## src/rtl/pipe_stage_reg.sv

```systemverilog
// Generic valid/ready pipeline stage register with an optional 2-entry skid buffer.
// Occupancy is the state encoding; flush empties the stage and reloads CLEAR_VAL.
module pipe_stage_reg #(
  parameter int               WIDTH     = 32,
  parameter bit               SKID      = 1'b1,
  parameter logic [WIDTH-1:0] CLEAR_VAL = '0
) (
  input  logic             CLK,
  input  logic             nRST,
  input  logic             flush,
  input  logic             in_valid,
  output logic             in_ready,
  input  logic [WIDTH-1:0] in_data,
  output logic             out_valid,
  input  logic             out_ready,
  output logic [WIDTH-1:0] out_data,
  output logic [1:0]       occupancy
);

  typedef enum logic [1:0] {
    EMPTY = 2'd0,
    ONE   = 2'd1,
    FULL  = 2'd2
  } state_e;

  state_e           state_q, state_d;
  logic [WIDTH-1:0] main_q, main_d;
  logic [WIDTH-1:0] skid_q, skid_d;
  logic             rdy_q, rdy_d;
  logic             in_fire, out_fire;

  assign out_valid = (state_q != EMPTY);
  assign out_data  = main_q;
  assign occupancy = state_q;
  // With the skid buffer, ready comes straight from a flop; without it, ready looks through to out_ready.
  assign in_ready  = SKID ? rdy_q : (!out_valid || out_ready);
  assign in_fire   = in_valid && in_ready;
  assign out_fire  = out_valid && out_ready;

  always_comb begin
    state_d = state_q;
    main_d  = main_q;
    skid_d  = skid_q;
    case (state_q)
      EMPTY: begin
        if (in_fire) begin
          state_d = ONE;
          main_d  = in_data;
        end
      end
      ONE: begin
        if (in_fire && out_fire) begin
          main_d = in_data;
        end else if (in_fire) begin
          state_d = FULL;
          skid_d  = in_data;
        end else if (out_fire) begin
          state_d = EMPTY;
          main_d  = CLEAR_VAL;
        end
      end
      FULL: begin
        if (out_fire) begin
          state_d = ONE;
          main_d  = skid_q;
          skid_d  = CLEAR_VAL;
        end
      end
      default: begin
        state_d = EMPTY;
        main_d  = CLEAR_VAL;
        skid_d  = CLEAR_VAL;
      end
    endcase
    // Flush drops everything, including a beat accepted this cycle.
    if (flush) begin
      state_d = EMPTY;
      main_d  = CLEAR_VAL;
      skid_d  = CLEAR_VAL;
    end
    rdy_d = (state_d != FULL);
  end

  always_ff @(posedge CLK) begin
    if (!nRST) begin
      state_q <= EMPTY;
      main_q  <= CLEAR_VAL;
      skid_q  <= CLEAR_VAL;
      rdy_q   <= 1'b1;
    end else begin
      state_q <= state_d;
      main_q  <= main_d;
      skid_q  <= skid_d;
      rdy_q   <= rdy_d;
    end
  end

endmodule

```

## config.mk

```make
export PLATFORM = ihp-sg13g2
export DESIGN_NAME = pipe_stage_reg
export DESIGN_NICKNAME = d
export VERILOG_FILES = /design/src/rtl/pipe_stage_reg.sv
export SDC_FILE = /design/constraint.sdc
export NUM_CORES = 1
export LEC_CHECK = 0
export BUFFER_PORTS_ARGS = -buffer_cell sg13g2_buf_2
export CAP_MARGIN = 10
export CORE_UTILIZATION = 50
export CTS_CLUSTER_SIZE = 6
export DETAILED_ROUTE_END_ITERATION = 10
export PLACE_DENSITY = 0.74
export RECOVER_POWER = 50
export SLEW_MARGIN = 10
export SYNTH_ARGS = -nofsm -noshare
export SYNTH_HDL_FRONTEND = slang
export SYNTH_SLANG_ARGS = --single-unit
```

## constraint.sdc

```tcl
create_clock -name CLK -period 2.44 [get_ports CLK]
set_clock_uncertainty 0.15 [all_clocks]
set_input_delay 0.122 -clock CLK [delete_from_list [all_inputs] [get_ports CLK]]
set_output_delay 0.122 -clock CLK [all_outputs]
set_load 0.01 [all_outputs]
```

==> impl_metrics.ini <==
[run_status]
status = finished with violations
violations = fanout limit

[global_routing]
grt_overflow = 0
grt_pass1_vias = 3130
track_usage_pct = 8.31
grt_max_degree = 17
antenna_found_initial = 0
grt_pass1_wl_mm = 19.8

[min_path]
hp-start = nRST
hp-class = in2reg
whs_path_depth = 4

[die]
rows = 28
die_w_um = 145
initial_core_util_pct = 52.1
dieArea_um2 = 21000
nWellTaps = 0
coreArea_um2 = 11600
die_h_um = 145
ios = 73

[power]
leakage_nw = 267
p_per_area_nw_per_um2 = 320
irDropWorstVdd_uv = 4050
fin_total_pwr_mw = 2.59

[drt]
avgViaCountPerCell = 5.58
firstDrtPassIters = 4
drt-initial-drc-count = 180
postRouteAntennaNets = 0
wl_per_cell_um = 23.1
post-route-drc-count = 0
routed_wl_mm = 12.3
vias = 2973

[logic_synthesis]
synth_mux_area_share_pct = 9.93
synth_compound_area_share_pct = 22.2
postSynthCellCount = 318
synth_top_area_cell = dfrbpq_1
postSynthAreaPerCell_um2 = 19.0
synthFlopType = dfrbpq_1
synthTopCellsByCount = dfrbpq_1 (67), a22oi_1 (66), nor2_1 (34), o21ai_1 (34), mux2_1 (33)
syn_area_um2 = 6030
synth_comb_area_leader = compound AO/OA/AOI/OAI gates
synth_cell_types = 25
synth_warnings = 1
synth_most_common_cell = dfrbpq_1
synth_top_area_share_pct = 54.4
synth.area.top_cells = dfrbpq_1 (54%), a22oi_1 (12%), mux2_1 (9.9%)
synth_xor_area_share_pct = 0
ys_seq_area_share_pct = 54.4
yosys_register_bits = 67
synthSimpleGateAreaFrac_pct = 6.47

[cts]
cts_tree = built
clkSinkCount = 67
cts-root-buf = buf_4
clock_latency_ns = 0.34
clock_path_buffers = 2
clkTransAtPathRegs_ns = 0.03
cts_made_buffers = 17
htree_levels = 4

[setup_path]
startpoint = occupancy[1]
r2r_setup_slack_ns = 0.39
worstPathRequired_ns = 2.50
r2r.worst_path.cells = 8
cp-end-kind = flip-flop
arrival_ns = 2.11
path_max_fanout = 8
r2r-start = occupancy[1]
worstSetupStartpointType = flip-flop
crit_type = reg2reg

[layout]
syn2layout_area_growth_pct = 34.1
drive_above_1_share_pct = 10.7
antenna_cells = 0
final_area_um2 = 8090
fill_cells = 570
final_cells = 533
fin_nets = 559

[sta]
finalWorstPathRequiredPeriod_ns = 2.05
slew_viol_final = 0
worstMarginPinSlew_ns = 0.340
drv_fanout = 1
fin_crit_sh_pct = 83.9
hold_ws_ns = 0.0642
hold_violations = 0
rsz0062_at_grt = false
slew_headroom_pct = 86.4
tns_ns = 0
fmax_mhz = 489
finalSetupViolations = 0

[placement]
place.gp.congestion = 0.526
dpl_cell_area_um2 = 7070
place_hpwl_mm = 9.03
dp_cells = 464
portBuffers = 72

[flow_run]
drv_cap = 0
## sequential cells by signal, summed over array words and instances (netlist names)
name,count
in_ready,1
skid_q,32
out_data,32
occupancy,2
## placed cells by master, fill, tap and decap left out, drive strengths merged
cell / netlist / routed
a21o: 1 / 1
a21oi: 33 / 33
a22oi: 66 / 66
and3: 1 / 1
buf: 32 / 129
dfrbpq: 67 / 67
dlygate4sd3: 0 / 39
inv: 3 / 16
mux2: 33 / 33
nand2: 4 / 4
nand2b: 2 / 2
nand3: 1 / 1
nand3b: 2 / 2
nor2: 35 / 35
nor2b: 2 / 2
nor3: 1 / 1
o21ai: 34 / 34
tiehi: 1 / 67
## cells by family (layout without fill, tap and decap cells)
kind of cell / Yosys count / count (layout)
muxes: 33 / 33
AOI/OAI and AO/OA: 134 / 134
DFF: 67 / 67
other: 1 / 67
buffers and inverters: 35 / 184
and+or+nand+nor: 48 / 48
## worst paths after layout
| kind | end |
|---|---|
| max | skid_q[6] |
| min | skid_q[2] |
| max reg2reg | skid_q[6] |
| min reg2reg | skid_q[22] |
## final cells by class
type | count | area [µm²] | area share, %
clock buffers | 17 | 392 | 4.84
inverters | 3 | 18.1 | 0.224
flip-flops and latches | 67 | 3280 | 40.6
tie cells | 67 | 486 | 6.01
multi-input cells | 215 | 2330 | 28.8
repair buffers | 151 | 1520 | 18.7
clock inverters | 13 | 70.8 | 0.874
## worst max-delay path, stage by stage (launching register included)
cell and delay [ns]:
dfrbpq_1 0.25, buf_1 0.15, nand2b_1 0.14, nor2_1 0.30
buf_1 0.20, buf_1 0.19, a22oi_1 0.10, nor2_1 0.07
dlygate4sd3_1 0.38
## per-layer routing
| layer | track usage, % | wire, µm | vias up |
|---|---|---|---|
| Metal5 | 0 | 0 | - |
| Metal4 | 0 | 173 | 0 |
| Metal3 | 13.0 | 5420 | 50 |
| Metal2 | 21.2 | 6750 | 1340 |
| Metal1 | - | - | 1583 |
## stage by stage
step	util [%]	setup slack, ns
floorplan	-	1.32
global placement	61.0	0.920
detailed placement	61.0	0.881
CTS	70.5	0.563
global route	69.9	0.263
finish	69.9	0.393
## where the power goes
part | internal (mW) | switching, mW
clock network | 0.510 | 0.318
logic | 0.101 | 0.121
registers | 1.52 | 0.0123
## timing repair
item	CTS	global route
resized for setup	0	0
endpoints found under the hold margin	67	0
setup buffers	0	0
hold buffers	39	0
endpoints found under the setup margin	0	0
Power figures use the tool's default switching activity.
